==> src/rtl/cp0_io_subsystem_pkg.sv <==
// Shared encodings for the CP0 / IO bridge slice: exception codes, bus and CP0 op
// encodings, CP0 register numbers and the timer register map / FSM states.
package cp0_io_subsystem_pkg;

    localparam logic [4:0] EXC_NONE = 5'd0;
    localparam logic [4:0] EXC_INT  = 5'd0;
    localparam logic [4:0] EXC_ADEL = 5'd4;
    localparam logic [4:0] EXC_ADES = 5'd5;
    localparam logic [4:0] EXC_RI   = 5'd10;
    localparam logic [4:0] EXC_OV   = 5'd12;

    localparam logic [1:0] CP0_NONE = 2'd0;
    localparam logic [1:0] CP0_MFC0 = 2'd1;
    localparam logic [1:0] CP0_MTC0 = 2'd2;
    localparam logic [1:0] CP0_ERET = 2'd3;

    localparam logic [1:0] MT_WORD = 2'd0;
    localparam logic [1:0] MT_HALF = 2'd1;
    localparam logic [1:0] MT_BYTE = 2'd2;

    localparam logic [1:0] MM_NONE  = 2'd0;
    localparam logic [1:0] MM_READ  = 2'd1;
    localparam logic [1:0] MM_WRITE = 2'd2;

    localparam logic [4:0] CP0_REG_SR    = 5'd12;
    localparam logic [4:0] CP0_REG_CAUSE = 5'd13;
    localparam logic [4:0] CP0_REG_EPC   = 5'd14;
    localparam logic [4:0] CP0_REG_PRID  = 5'd15;
    localparam logic [31:0] PRID_VALUE   = 32'h0000_0007;

    // Timer register word index (byte offset >> 2) and decoded window size.
    localparam logic [1:0]  TMR_CTRL   = 2'd0;
    localparam logic [1:0]  TMR_PRESET = 2'd1;
    localparam logic [1:0]  TMR_COUNT  = 2'd2;
    localparam logic [31:0] TMR_SPAN   = 32'd12;

    localparam logic [1:0] TMR_MODE_ONESHOT  = 2'd0;
    localparam logic [1:0] TMR_MODE_PERIODIC = 2'd1;

    typedef enum logic [1:0] {
        TMR_IDLE = 2'd0,
        TMR_LOAD = 2'd1,
        TMR_CNT  = 2'd2,
        TMR_INT  = 2'd3
    } tmr_state_e;

    function automatic logic [31:0] epc_of(input logic [31:0] pc, input logic in_slot);
        return {pc[31:2], 2'b00} - (in_slot ? 32'd4 : 32'd0);
    endfunction

endpackage

==> src/rtl/cp0_io_subsystem_timer_counter.sv <==
// Down-counting timer with CTRL/PRESET/COUNT registers and a maskable IRQ.
// Latency: register reads combinational, writes take effect next cycle.
// Backpressure: none; writes always accepted, COUNT is read-only.
module timer_counter
    import cp0_io_subsystem_pkg::*;
(
    input  logic        clk,
    input  logic        reset,
    input  logic        we,
    input  logic [1:0]  reg_sel,
    input  logic [31:0] wdata,
    output logic [31:0] dout,
    output logic        irq_out
);

    logic [3:0]  ctrl;      // [3] IM, [2:1] mode, [0] enable
    logic [31:0] preset;
    logic [31:0] count;
    logic        irq;
    tmr_state_e  state, state_nxt;

    always_ff @(posedge clk) begin
        if (reset) state <= TMR_IDLE;
        else       state <= state_nxt;
    end

    always_comb begin
        state_nxt = state;
        case (state)
            TMR_IDLE: if (ctrl[0]) state_nxt = TMR_LOAD;
            TMR_LOAD: state_nxt = TMR_CNT;
            TMR_CNT: begin
                if (!ctrl[0])            state_nxt = TMR_IDLE;
                else if (count <= 32'd1) state_nxt = TMR_INT;
            end
            TMR_INT:  state_nxt = TMR_IDLE;
            default:  state_nxt = TMR_IDLE;
        endcase
    end

    // A CTRL write lands after the FSM updates so software always wins.
    always_ff @(posedge clk) begin
        if (reset) begin
            ctrl   <= 4'b0;
            preset <= 32'b0;
            count  <= 32'b0;
            irq    <= 1'b0;
        end else begin
            case (state)
                TMR_LOAD: count <= preset;
                TMR_CNT: begin
                    if (ctrl[0]) begin
                        if (count > 32'd1) begin
                            count <= count - 32'd1;
                        end else begin
                            count <= 32'b0;
                            irq   <= 1'b1;
                        end
                    end
                end
                TMR_INT: begin
                    if (ctrl[2:1] == TMR_MODE_ONESHOT)       ctrl[0] <= 1'b0;
                    else if (ctrl[2:1] == TMR_MODE_PERIODIC) irq     <= 1'b0;
                end
                default: ;
            endcase
            if (we && reg_sel == TMR_CTRL) begin
                ctrl <= wdata[3:0];
                irq  <= 1'b0;
            end
            if (we && reg_sel == TMR_PRESET) preset <= wdata;
        end
    end

    always_comb begin
        dout = 32'b0;
        case (reg_sel)
            TMR_CTRL:   dout = {28'b0, ctrl};
            TMR_PRESET: dout = preset;
            TMR_COUNT:  dout = count;
            default:    dout = 32'b0;
        endcase
    end

    assign irq_out = ctrl[3] && irq;

endmodule

==> src/rtl/cp0_io_subsystem.sv <==
// CP0 (SR/Cause/EPC/PRId, exception entry) plus address bridge to DM and two timers.
// Latency: int_req, read data and fault codes combinational; state updates next cycle.
// Backpressure: none; faulting or interrupted accesses are squashed, never stalled.
module cp0_io_subsystem
    import cp0_io_subsystem_pkg::*;
#(
    parameter logic [31:0] DM_LIMIT = 32'h3000,
    parameter logic [31:0] T0_BASE  = 32'h7F00,
    parameter logic [31:0] T1_BASE  = 32'h7F10
) (
    input  logic        clk,
    input  logic        reset,
    input  logic        interrupt,
    input  logic [31:0] mem_addr,
    input  logic [1:0]  mem_type,
    input  logic [1:0]  mem_mode,
    input  logic [31:0] wdata,
    input  logic [1:0]  cp0_op,
    input  logic [4:0]  cp0_addr,
    input  logic        bd,
    input  logic [31:0] epc_in,
    input  logic [4:0]  exc,
    output logic        int_req,
    output logic [31:0] epc_out,
    output logic [31:0] cp0_rdata,
    output logic [31:0] dev_rdata,
    output logic [4:0]  dev_exc,
    output logic [1:0]  dm_mode
);

    logic [5:0]  sr_im;
    logic        sr_exl, sr_ie;
    logic        cause_bd;
    logic [5:0]  cause_ip;
    logic [4:0]  cause_exc;
    logic [31:0] epc;
    logic [5:0]  hw_int;
    logic        int_term;
    logic        t0_irq, t1_irq;
    logic [31:0] t0_dout, t1_dout;
    logic        t0_we, t1_we;
    logic [1:0]  t0_sel, t1_sel, tmr_sel;
    logic        in_dm, in_t0, in_t1, in_tmr;
    logic        is_rd, is_wr, misaligned, fault;

    assign hw_int   = {3'b000, interrupt, t1_irq, t0_irq};
    assign int_term = sr_ie && |(hw_int & sr_im);
    assign int_req  = !sr_exl && (int_term || exc != EXC_NONE);
    assign epc_out  = epc;

    always_ff @(posedge clk) begin
        if (reset) begin
            sr_im     <= 6'b0;
            sr_exl    <= 1'b0;
            sr_ie     <= 1'b0;
            cause_bd  <= 1'b0;
            cause_ip  <= 6'b0;
            cause_exc <= EXC_NONE;
            epc       <= 32'b0;
        end else begin
            cause_ip <= hw_int;
            if (int_req) begin
                sr_exl    <= 1'b1;
                cause_exc <= int_term ? EXC_INT : exc;
                cause_bd  <= bd;
                epc       <= epc_of(epc_in, bd);
            end else if (cp0_op == CP0_MTC0) begin
                if (cp0_addr == CP0_REG_SR) begin
                    sr_im  <= wdata[15:10];
                    sr_exl <= wdata[1];
                    sr_ie  <= wdata[0];
                end else if (cp0_addr == CP0_REG_EPC) begin
                    epc <= wdata;
                end
            end else if (cp0_op == CP0_ERET) begin
                sr_exl <= 1'b0;
            end
        end
    end

    always_comb begin
        cp0_rdata = 32'b0;
        case (cp0_addr)
            CP0_REG_SR:    cp0_rdata = {16'b0, sr_im, 8'b0, sr_exl, sr_ie};
            CP0_REG_CAUSE: cp0_rdata = {cause_bd, 15'b0, cause_ip, 3'b0, cause_exc, 2'b0};
            CP0_REG_EPC:   cp0_rdata = epc;
            CP0_REG_PRID:  cp0_rdata = PRID_VALUE;
            default:       cp0_rdata = 32'b0;
        endcase
    end

    assign in_dm  = mem_addr < DM_LIMIT;
    assign in_t0  = (mem_addr >= T0_BASE) && (mem_addr < T0_BASE + TMR_SPAN);
    assign in_t1  = (mem_addr >= T1_BASE) && (mem_addr < T1_BASE + TMR_SPAN);
    assign in_tmr = in_t0 || in_t1;
    assign is_rd  = mem_mode == MM_READ;
    assign is_wr  = mem_mode == MM_WRITE;

    // Timer bases are word aligned, so the register index is a 2-bit difference.
    assign t0_sel  = mem_addr[3:2] - T0_BASE[3:2];
    assign t1_sel  = mem_addr[3:2] - T1_BASE[3:2];
    assign tmr_sel = in_t0 ? t0_sel : t1_sel;

    assign misaligned = (mem_type == MT_WORD && mem_addr[1:0] != 2'b00) ||
                        (mem_type == MT_HALF && mem_addr[0]);
    assign fault = misaligned || !(in_dm || in_tmr) ||
                   (in_tmr && mem_type != MT_WORD) ||
                   (in_tmr && is_wr && tmr_sel == TMR_COUNT);

    assign dev_exc   = (is_rd && fault) ? EXC_ADEL :
                       (is_wr && fault) ? EXC_ADES : EXC_NONE;
    assign dm_mode   = (in_dm && !fault && (is_rd || is_wr)) ? mem_mode : MM_NONE;
    assign t0_we     = in_t0 && is_wr && !fault && !int_req;
    assign t1_we     = in_t1 && is_wr && !fault && !int_req;
    assign dev_rdata = in_t0 ? t0_dout : (in_t1 ? t1_dout : 32'b0);

    timer_counter u_timer0 (
        .clk     (clk),
        .reset   (reset),
        .we      (t0_we),
        .reg_sel (t0_sel),
        .wdata   (wdata),
        .dout    (t0_dout),
        .irq_out (t0_irq)
    );

    timer_counter u_timer1 (
        .clk     (clk),
        .reset   (reset),
        .we      (t1_we),
        .reg_sel (t1_sel),
        .wdata   (wdata),
        .dout    (t1_dout),
        .irq_out (t1_irq)
    );

endmodule

==> config.mk <==
export PLATFORM = asap7
export DESIGN_NAME = cp0_io_subsystem
export DESIGN_NICKNAME = d
export VERILOG_FILES = /design/src/rtl/cp0_io_subsystem_pkg.sv /design/src/rtl/cp0_io_subsystem_timer_counter.sv /design/src/rtl/cp0_io_subsystem.sv
export SDC_FILE = /design/constraint.sdc
export NUM_CORES = 1
export LEC_CHECK = 0
export BUFFER_PORTS_ARGS = -buffer_cell BUFx2_ASAP7_75t_R
export CELL_PAD_IN_SITES_DETAIL_PLACEMENT = 0
export CELL_PAD_IN_SITES_GLOBAL_PLACEMENT = 1
export CORE_MARGIN = 1.5
export CORE_UTILIZATION = 46
export CORNER = TC
export CTS_BUF_LIST = BUFx8_ASAP7_75t_R
export CTS_CLUSTER_SIZE = 16
export DETAILED_ROUTE_END_ITERATION = 10
export GPL_ROUTABILITY_DRIVEN = 0
export PLACE_DENSITY = 0.9
export SLEW_MARGIN = 30
export SYNTH_ARGS = -nofsm -noshare
export SYNTH_HDL_FRONTEND = slang
export SYNTH_SLANG_ARGS = --single-unit
export TNS_END_PERCENT = 20
==> constraint.sdc <==
# times in ps, capacitances in fF
create_clock -name clk -period 478 [get_ports clk]
set_clock_uncertainty 20 [all_clocks]
set_input_delay 23.9 -clock clk [delete_from_list [all_inputs] [get_ports clk]]
set_output_delay 23.9 -clock clk [all_outputs]
set_load 2 [all_outputs]
==> results of run 1 <==
[cell usage after synthesis (all sizes together), types with 10 or more instances]
cell	n	area, um^2
DFFHQN	191	55.7
INV	190	8.33
OA211	159	18.5
BUF	122	9.07
AO21	109	9.54
OR3	82	7.17
NAND2	66	5.77
AND3	55	4.81
AND2	51	4.46
OA21	51	5.21
AO221	46	6.71
AOI211	42	7.35
XNOR2	37	5.93
NOR2	35	3.06
AND4	34	3.47
OAI22	26	3.79
OR4	23	2.35
OAI21	22	2.57
OR2	20	1.75
XOR2	19	3.05
AOI21	18	2.10
AO22	16	2.10
AO32	16	1.87
AND5	13	1.52
OA22	10	1.46
[logic make-up after synthesis]
family,count (synthesis),synth area share (%)
and+or+nand+nor,394,20.2
buffers and inverters,312,9.64
AOI/OAI and AO/OA,518,34.3
xor gates and xnor gates,56,4.98
DFF,191,30.9
other,1,0.0242
[worst min-delay path by stage]
stage | end
finish | epc_out[12]
detailed placement | cause_ip[2]
CTS | epc_out[12]
global placement | cause_ip[2]
floorplan | cause_ip[2]
global route | epc_out[9]
[layer usage]
metal | part of all wire, % | up-vias
M1 | - | 5917
M5 | 2.3 | 8
M4 | 18 | 152
M2 | 34 | 8823
M7 | 0.072 | -
M3 | 45 | 1489
M6 | 0.11 | 2
[power groups by stage]
stage	clock network (mW)	logic, mW	registers, mW
after floorplan	0	0.0774	0.507
after global placement	0	0.124	0.509
after detailed placement	0	0.124	0.509
after CTS	0.340	0.147	0.490
after global routing	0.354	0.154	0.490
final	0.342	0.149	0.490
[critical path: cells and delay by family (launching register included)]
kind                   cells  cell delay [ps]
AND/OR/NAND/NOR            1               41
buffers and inverters      3               84
AO/OA/AOI/OAI              2              110
flip-flops                 1               65
[layout make-up]
| cell class | count | area (um^2) |
|---|---|---|
| Clock inverter | 15 | 2.00 |
| Tap cell | 144 | 4.20 |
| Inverter | 190 | 8.34 |
| Fill cell | 1924 | 174 |
| Multi-Input combinational cell | 968 | 107 |
| Tie cell | 3 | 0.131 |
| Sequential cell | 191 | 55.7 |
| Timing Repair Buffer | 393 | 29.7 |
| Clock buffer | 17 | 2.97 |
[registers in the layout (all words and copies together), names as in the netlist, 4 cells and up]
signal	count
epc_out	32
u_timer0.count	32
u_timer0.preset	32
u_timer1.count	32
u_timer1.preset	32
sr_im	6
cause_exc	5
u_timer0.ctrl	4
u_timer1.ctrl	4
[stage by stage]
| stage | hold slack (ps) | power [mW] | cell area, um^2 | std cells | worst slack, ps |
|---|---|---|---|---|---|
| 5_1_grt | 1.15 | 0.998 | 210 | 1921 | 35.6 |
| 3_5_place_dp | 30.6 | 0.633 | 195 | 1741 | 92.0 |
| 4_1_cts | 0.139 | 0.976 | 210 | 1921 | 54.3 |
| 2_1_floorplan | 10.9 | 0.585 | 180 | 1474 | 112 |
| 6_report | 1.34 | 0.980 | 210 | 1921 | 43.2 |
| 3_3_place_gp | 30.9 | 0.632 | 195 | 1741 | 93.6 |
[timing repair]
item                       in CTS  in global routing
hold endpoints to repair      113                  0
setup endpoints to repair       0                  0
gates resized for setup         0                  0
hold buffers                  148                  0
==> impl_metrics.json, run 1 <==
{
  "ys_seq_area_share_pct": 30.9,
  "die_h_um": 22.8,
  "hpwl_um": 3830,
  "intPower_uw": 690,
  "busiest_layer": "M2",
  "p_leak_nw": 212,
  "clockBufferDepth": 2,
  "grt_pass1_vias": 14300,
  "m4WireLength_um": 1020,
  "m3RoutedLength_um": 2510,
  "coreArea_um2": 384,
  "hold_violations": 0,
  "grtUsagem4_pct": 6.57,
  "numPortBuffers": 214,
  "grt_max_degree": 61,
  "cts_tree": "done",
  "worstPathRequired_ps": 434,
  "drv_slew": 0,
  "worstReg2RegStart": "sr_ie",
  "die_area_um2": 520,
  "ys_seq_elements": 191,
  "drv_cap": 0,
  "setup_tns_ps": 0,
  "final_layout_size_suffix_gt1_share_pct": 43.7,
  "rows": 72,
  "grt_use_m3_pct": 23.3,
  "p_sw_uw": 290,
  "synth_flop_cell": "DFFHQNx1",
  "synth_cell_types": 34,
  "via_per_inst": 8.53,
  "wl_m2_um": 1910,
  "clkPwrFrac_pct": 34.9,
  "start_util_pct": 46.9,
  "holdPathStages": 5,
  "num_vias": 16400,
  "layout_common_cells": "BUFx2, DFFHQNx1, INVx1, OA211x2, AO21x1",
  "critPathKind": "register to output port",
  "gr-usage-all-layers_pct": 12.4,
  "grt-ovfl-total": 0,
  "setup_viol": 0,
  "diodes": 0,
  "drtIter0Drc": 494,
  "reg2reg_slack_ps": 77,
  "critPathMaxStageDelay_ps": 65,
  "finalWirelength_um": 5580,
  "antenna_left": 0,
  "worstSetupEndpointType": "output port",
  "root_buffer": "BUFx8",
  "grt_setup_unrepaired": "false",
  "slew-limit-headroom_pct": 37.5,
  "io_pins": 220,
  "synthCells": 1472,
  "avgSynthCellArea_um2": 0.123,
  "min_period_ps": 435,
  "power_frac_comb_pct": 15.2,
  "arrival_ps": 391,
  "powerDensity_mw_per_mm2": 4660,
  "hold_path_class": "input port to register",
  "ff2ff_path_depth": 8,
  "start_kind": "register",
  "cp_cell_sequence": "OR4x1 -> OA211x2 -> AO21x1 -> INVx2 -> BUFx10 -> BUFx2",
  "cts_htree_levels": 4,
  "clock_latency_ps": 72,
  "switching_share_pct": 29.6,
  "grt_pass1_wl_um": 8220,
  "fin_nets": 1880,
  "first_pass_iters": 4,
  "clkTransAtPathRegs_ps": 24,
  "wl_per_cell_um": 2.91,
  "synthesis.area_um2": 180,
  "postCtsSetupBuffers": 0,
  "path_max_fanout": 35,
  "ir_drop_uv": 2090,
  "seq_power_share_pct": 49.9,
  "clock.fmax_ghz": 2.30,
  "grtUsagem2_pct": 28.6,
  "crit_path_end": "int_req",
  "utilization_pct": 54.7,
  "area.growth.synth_to_final_pct": 16.6,
  "drc": 0,
  "tightest_slew_ps": 200,
  "critical_path.startpoint": "sr_ie",
  "slowest_stage": "DFFHQNx1",
  "rr_endpoint": "epc_out[28]",
  "status": "finished clean",
  "min-delay-start": "epc_in[12]",
  "die_w_um": 22.8,
  "cts_buffers": 17,
  "layout_worst_path_cycle_share_pct": 91.0,
  "synthArstFlopShare_pct": 0,
  "cts_sinks": 191,
  "yosys_warnings": 1,
  "final_common_cell": "BUFx2"
}
No activity file was read; power rests on OpenSTA's default activity.
==> inputs of run 2 (changes only) <==
--- a/config.mk
+++ b/config.mk
@@ -8,6 +8,7 @@
 export BUFFER_PORTS_ARGS = -buffer_cell BUFx2_ASAP7_75t_R
 export CELL_PAD_IN_SITES_DETAIL_PLACEMENT = 0
 export CELL_PAD_IN_SITES_GLOBAL_PLACEMENT = 1
+export CORE_ASPECT_RATIO = 1.25
 export CORE_MARGIN = 1.5
 export CORE_UTILIZATION = 46
 export CORNER = TC
==> run 2 against run 1 <==
Design area about the same; via count is 0.85% lower; largest cell class unchanged; flip-flop and latch count unchanged; hold slack improved by 2.9 ps; count of clock-buffer cells in the layout is 2 higher; die area up 0.14%; cell count increased by 0.94%; routed wire length fell by 0.32%; worst setup slack improved by 0.72 ps; register-to-register slack lost 2 ps; global-route usage hardly changed.
==> impl_metrics.json, run 2 (same netlist as run 1, synthesis figures left out) <==
{
  "grt_setup_unrepaired": "false",
  "cts_resized": 0,
  "tightest_slew_ps": 180,
  "worst-path-buf-inv": 3,
  "drtIter0Drc": 467,
  "clkTransAtPathRegs_ps": 20,
  "diodes": 0,
  "drc": 0,
  "die_area_um2": 521,
  "cpLargestDelayFamily": "buffers and inverters",
  "critPathMaxStageDelay_ps": 66,
  "num_vias": 16300,
  "hold_path_class": "input port to register",
  "path_max_fanout": 30,
  "min_period_ps": 434,
  "antenna_left": 0,
  "arrival_ps": 390,
  "area.growth.synth_to_final_pct": 16.6,
  "critPathKind": "register to output port",
  "num-fill-cells": 1937,
  "rows": 81,
  "first_pass_iters": 4,
  "postCtsSetupBuffers": 0,
  "cts_buffers": 17,
  "numPortBuffers": 214,
  "drv_slew": 0,
  "p_total_uw": 970,
  "die_h_um": 25.1,
  "powerDensity_mw_per_mm2": 4610,
  "die_w_um": 20.7,
  "clock_latency_ps": 68,
  "grt-ovfl-total": 0,
  "ir_drop_uv": 2050,
  "cts_htree_levels": 4,
  "m4WireLength_um": 941,
  "utilization_pct": 54.5,
  "wl_per_cell_um": 2.87,
  "regArea_um2": 55.7,
  "io_pins": 220,
  "drv_cap": 0,
  "slowest_stage": "DFFHQNx1",
  "layout_common_cells": "BUFx2, DFFHQNx1, INVx1, OA211x2, AO21x1",
  "worstPathRequired_ps": 434,
  "grt_max_degree": 61,
  "layout_worst_path_cycle_share_pct": 90.8,
  "multiInputGateArea_um2": 107,
  "final_common_cell": "BUFx2",
  "cts_hold_buf": 146,
  "setup_viol": 0,
  "final_layout_size_suffix_gt1_share_pct": 43.7,
  "setup_tns_ps": 0,
  "m3RoutedLength_um": 2700,
  "worstSetupEndpointType": "output port",
  "start_kind": "register",
  "root_buffer": "BUFx8",
  "gr-usage-all-layers_pct": 12.4,
  "cts_tree": "done",
  "hpwl_um": 3870,
  "clockBufferDepth": 2,
  "fin_nets": 1880,
  "clock.fmax_ghz": 2.30,
  "hold_violations": 0,
  "start_util_pct": 46.7,
  "coreArea_um2": 386,
  "cts_sinks": 191,
  "slew-limit-headroom_pct": 43.7,
  "cp_cell_sequence": "OR4x1 -> OA211x2 -> AO21x1 -> INVx2 -> BUFx3 -> BUFx2",
  "grt_pass1_vias": 14500,
  "wl_m2_um": 1780,
  "status": "finished clean",
  "finalWirelength_um": 5570,
  "via_per_inst": 8.38,
  "grt_pass1_wl_um": 8200,
  "p_leak_nw": 212
}
==> run 2: per-stage QoR <==
stage | area (um^2) | instances | hold WS, ps | worst slack, ps
6_report | 210 | 1939 | 4.23 | 43.9
5_1_grt | 210 | 1939 | 2.15 | 29.6
4_1_cts | 210 | 1939 | 0.278 | 42.1
3_5_place_dp | 195 | 1761 | 30.6 | 80.2
3_3_place_gp | 195 | 1758 | 29.7 | 81.9
2_1_floorplan | 180 | 1474 | 10.9 | 112
==> run 2: path summary, 6_finish.rpt <==
kind	startpoint	endpoint	slack, ps	cells past startpoint
max reg2reg	u_timer0.ctrl[3]	u_timer1.preset[21]	75	7
min	wdata[8]	epc_out[8]	4	5
max	u_timer0.ctrl[3]	int_req	44	6
min reg2reg	u_timer1.count[19]	u_timer1.count[19]	42	1
==> run 2: layer usage <==
metal	vias to the layer above	global-route usage [%]	part of all wire [%]
M2	8840	26.4	32
M3	1340	25.3	48
M1	5917	-	-
M6	2	0	0
M7	-	0	0
M5	2	2.69	2.7
M4	150	5.86	17
==> run 2: area by class of cell <==
cell class / count / area share [%]
multi-input combinational: 968 / 51.0
sequential: 191 / 26.5
timing repair buffer: 393 / 14.2
inverter: 190 / 3.97
clock buffer: 19 / 1.58
tie: 3 / 0.0624
tap: 162 / 2.25
clock inverter: 13 / 0.520
==> run 2: tightest hold or removal path, stage by stage <==
cell and delay (ps):
BUFx2 15, BUFx2 23, NOR2x1 12, AO21x1 15, AOI211x1 16
==> run 2: power breakdown <==
| part | leakage [nW] | switching (mW) | internal [mW] |
|---|---|---|---|
| logic | 164 | 0.0790 | 0.0682 |
| clock network | 5.79 | 0.186 | 0.147 |
| registers | 42.1 | 0.00875 | 0.481 |
==> inputs of run 3 (changes only) <==
--- a/config.mk
+++ b/config.mk
@@ -10,13 +10,13 @@
 export CELL_PAD_IN_SITES_GLOBAL_PLACEMENT = 1
 export CORE_ASPECT_RATIO = 1.25
 export CORE_MARGIN = 1.5
-export CORE_UTILIZATION = 46
+export CORE_UTILIZATION = 39
 export CORNER = TC
 export CTS_BUF_LIST = BUFx8_ASAP7_75t_R
 export CTS_CLUSTER_SIZE = 16
 export DETAILED_ROUTE_END_ITERATION = 10
 export GPL_ROUTABILITY_DRIVEN = 0
-export PLACE_DENSITY = 0.9
+export PLACE_DENSITY = 0.79
 export SLEW_MARGIN = 30
 export SYNTH_ARGS = -nofsm -noshare
 export SYNTH_HDL_FRONTEND = slang
==> run 3 against run 2 <==
Design area increased by 1.0%; non-clock buffer count increased by 10; sequential share of layout area decreased by 0.26 points; routed wire length increased by 3.3%; critical path type unchanged; largest power group unchanged.
==> impl_metrics.json, run 3 (same netlist as run 1, synthesis figures left out) <==
{
  "clock_latency_ps": 69,
  "ir_drop_uv": 2140,
  "start_kind": "register",
  "utilization_pct": 46.7,
  "die_h_um": 27.0,
  "finalWirelength_um": 5750,
  "min_to": "epc_out[5]",
  "worst-path-buf-inv": 3,
  "ff2ff_path_depth": 8,
  "clockBufferDepth": 2,
  "via_per_inst": 8.22,
  "slowest_stage": "DFFHQNx1",
  "cp_cell_sequence": "OR4x1 -> OA211x2 -> AO21x1 -> INVx2 -> BUFx3 -> BUFx2",
  "final_common_cell": "BUFx2",
  "grt_pass1_wl_um": 8450,
  "die_area_um2": 601,
  "min_period_ps": 433,
  "arrival_ps": 389,
  "drv_cap": 0,
  "drc": 0,
  "setup_tns_ps": 0,
  "slew-limit-headroom_pct": 36.7,
  "worstReg2RegStart": "u_timer0.ctrl[3]",
  "wl_per_cell_um": 2.93,
  "die_w_um": 22.2,
  "rr_endpoint": "epc_out[25]",
  "drtIter0Drc": 371,
  "fin_ws_ps": 44.8,
  "critPathMaxStageDelay_ps": 67,
  "drv_slew": 0,
  "cts_sinks": 191,
  "gr-usage-all-layers_pct": 11.1,
  "antenna_left": 0,
  "layout_common_cells": "BUFx2, DFFHQNx1, INVx1, OA211x2, AO21x1",
  "coreArea_um2": 455,
  "min-delay-start": "wdata[5]",
  "switching_share_pct": 29.5,
  "post-place-ws_ps": 86.1,
  "cts_tree": "done",
  "layout_worst_path_cycle_share_pct": 90.6,
  "status": "finished clean",
  "worstPathRequired_ps": 434,
  "num_vias": 16100,
  "tightest_slew_ps": 203,
  "final_cell_area_um2": 213,
  "power_frac_comb_pct": 15.0,
  "first_pass_iters": 4,
  "intPower_uw": 697,
  "cpLargestDelayFamily": "buffers and inverters",
  "hold_violations": 0,
  "area.growth.synth_to_final_pct": 17.8,
  "cts_buffers": 17,
  "cts_htree_levels": 4,
  "start_util_pct": 39.6,
  "worstSetupEndpointType": "output port",
  "powerDensity_mw_per_mm2": 4650,
  "hold_path_class": "input port to register",
  "critPathKind": "register to output port",
  "reg2reg_slack_ps": 73,
  "diodes": 0,
  "setup_viol": 0,
  "seq_power_share_pct": 49.5,
  "p_sw_uw": 291,
  "final_layout_size_suffix_gt1_share_pct": 44.0,
  "clkTransAtPathRegs_ps": 22,
  "holdPathStages": 5,
  "fin_nets": 1890,
  "rows": 88,
  "grt-ovfl-total": 0,
  "root_buffer": "BUFx8",
  "clock.fmax_ghz": 2.31,
  "clkPwrFrac_pct": 35.4,
  "numPortBuffers": 214,
  "grt_max_degree": 61,
  "hpwl_um": 4030,
  "placed_cell_area_um2": 196,
  "grt_setup_unrepaired": "false",
  "p_leak_nw": 214,
  "io_pins": 220,
  "path_max_fanout": 30,
  "grt_pass1_vias": 14500
}
## run 3: changes by cell type in the layout (fill, tap and decap cells not counted), sizes merged
cell	previous run	this run
INV	203	200
BUF	412	421
CKINVDC	0	4
## run 3: worst min-delay path: stages
cell and delay [ps]:
BUFx2 15, BUFx2 22, NAND2x1 13, OA211x2 24, AOI211x1 9
## run 3: worst max-delay path by stage
stage | depth (start not counted) | endpoint | startpoint | slack [ps]
floorplan | 9 | u_timer1.preset[10] | u_timer0.ctrl[3] | 112
detailed placement | 8 | u_timer0.preset[26] | mem_addr[15] | 86
CTS | 6 | int_req | u_timer0.ctrl[3] | 41
global placement | 8 | u_timer0.preset[13] | mem_addr[15] | 86
global route | 6 | int_req | u_timer0.ctrl[3] | 29
finish | 6 | int_req | u_timer0.ctrl[3] | 45
## run 3: what timing repair did
| item | CTS | global route |
|---|---|---|
| hold buffers | 152 | 0 |
| endpoints found under the hold margin | 112 | 0 |
| setup endpoints to repair | 0 | 0 |
| setup buffers | 0 | 0 |
| gates resized for setup | 0 | 0 |
## run 3: power groups by stage
stage / Sequential [mW] / Combinational, mW / Clock [mW]
after global routing: 0.490 / 0.154 / 0.363
after detailed placement: 0.509 / 0.124 / 0
after global placement: 0.509 / 0.123 / 0
final: 0.490 / 0.148 / 0.350
after floorplan: 0.507 / 0.0774 / 0
after CTS: 0.490 / 0.147 / 0.349
## run 3: stage by stage
step | hold slack, ps | cells | power [mW]
finish | 5.06 | 1963 | 0.988
global route | 1.99 | 1963 | 1.01
CTS | 0.368 | 1963 | 0.986
detailed placement | 29.7 | 1779 | 0.633
global placement | 29.7 | 1776 | 0.632
floorplan | 10.9 | 1474 | 0.585
## run 3: area by class of cell
| class | instances | area [um^2] |
|---|---|---|
| fill | 2341 | 243 |
| multi-input combinational | 968 | 107 |
| sequential | 191 | 55.7 |
| timing repair buffer | 403 | 30.4 |
| inverter | 190 | 8.34 |
| tap | 176 | 5.13 |
| clock buffer | 18 | 3.15 |
| clock inverter | 14 | 2.38 |
| tie | 3 | 0.131 |
## run 3: per-layer routing
| layer | global-route usage [%] | up-vias | wire length, um |
|---|---|---|---|
| M7 | 0 | - | 0 |
| M6 | 0 | 0 | 0 |
| M5 | 2.19 | 4 | 127 |
| M4 | 5.07 | 114 | 849 |
| M3 | 22.8 | 1215 | 2800 |
| M2 | 24.0 | 8867 | 1970 |
| M1 | - | 5937 | - |
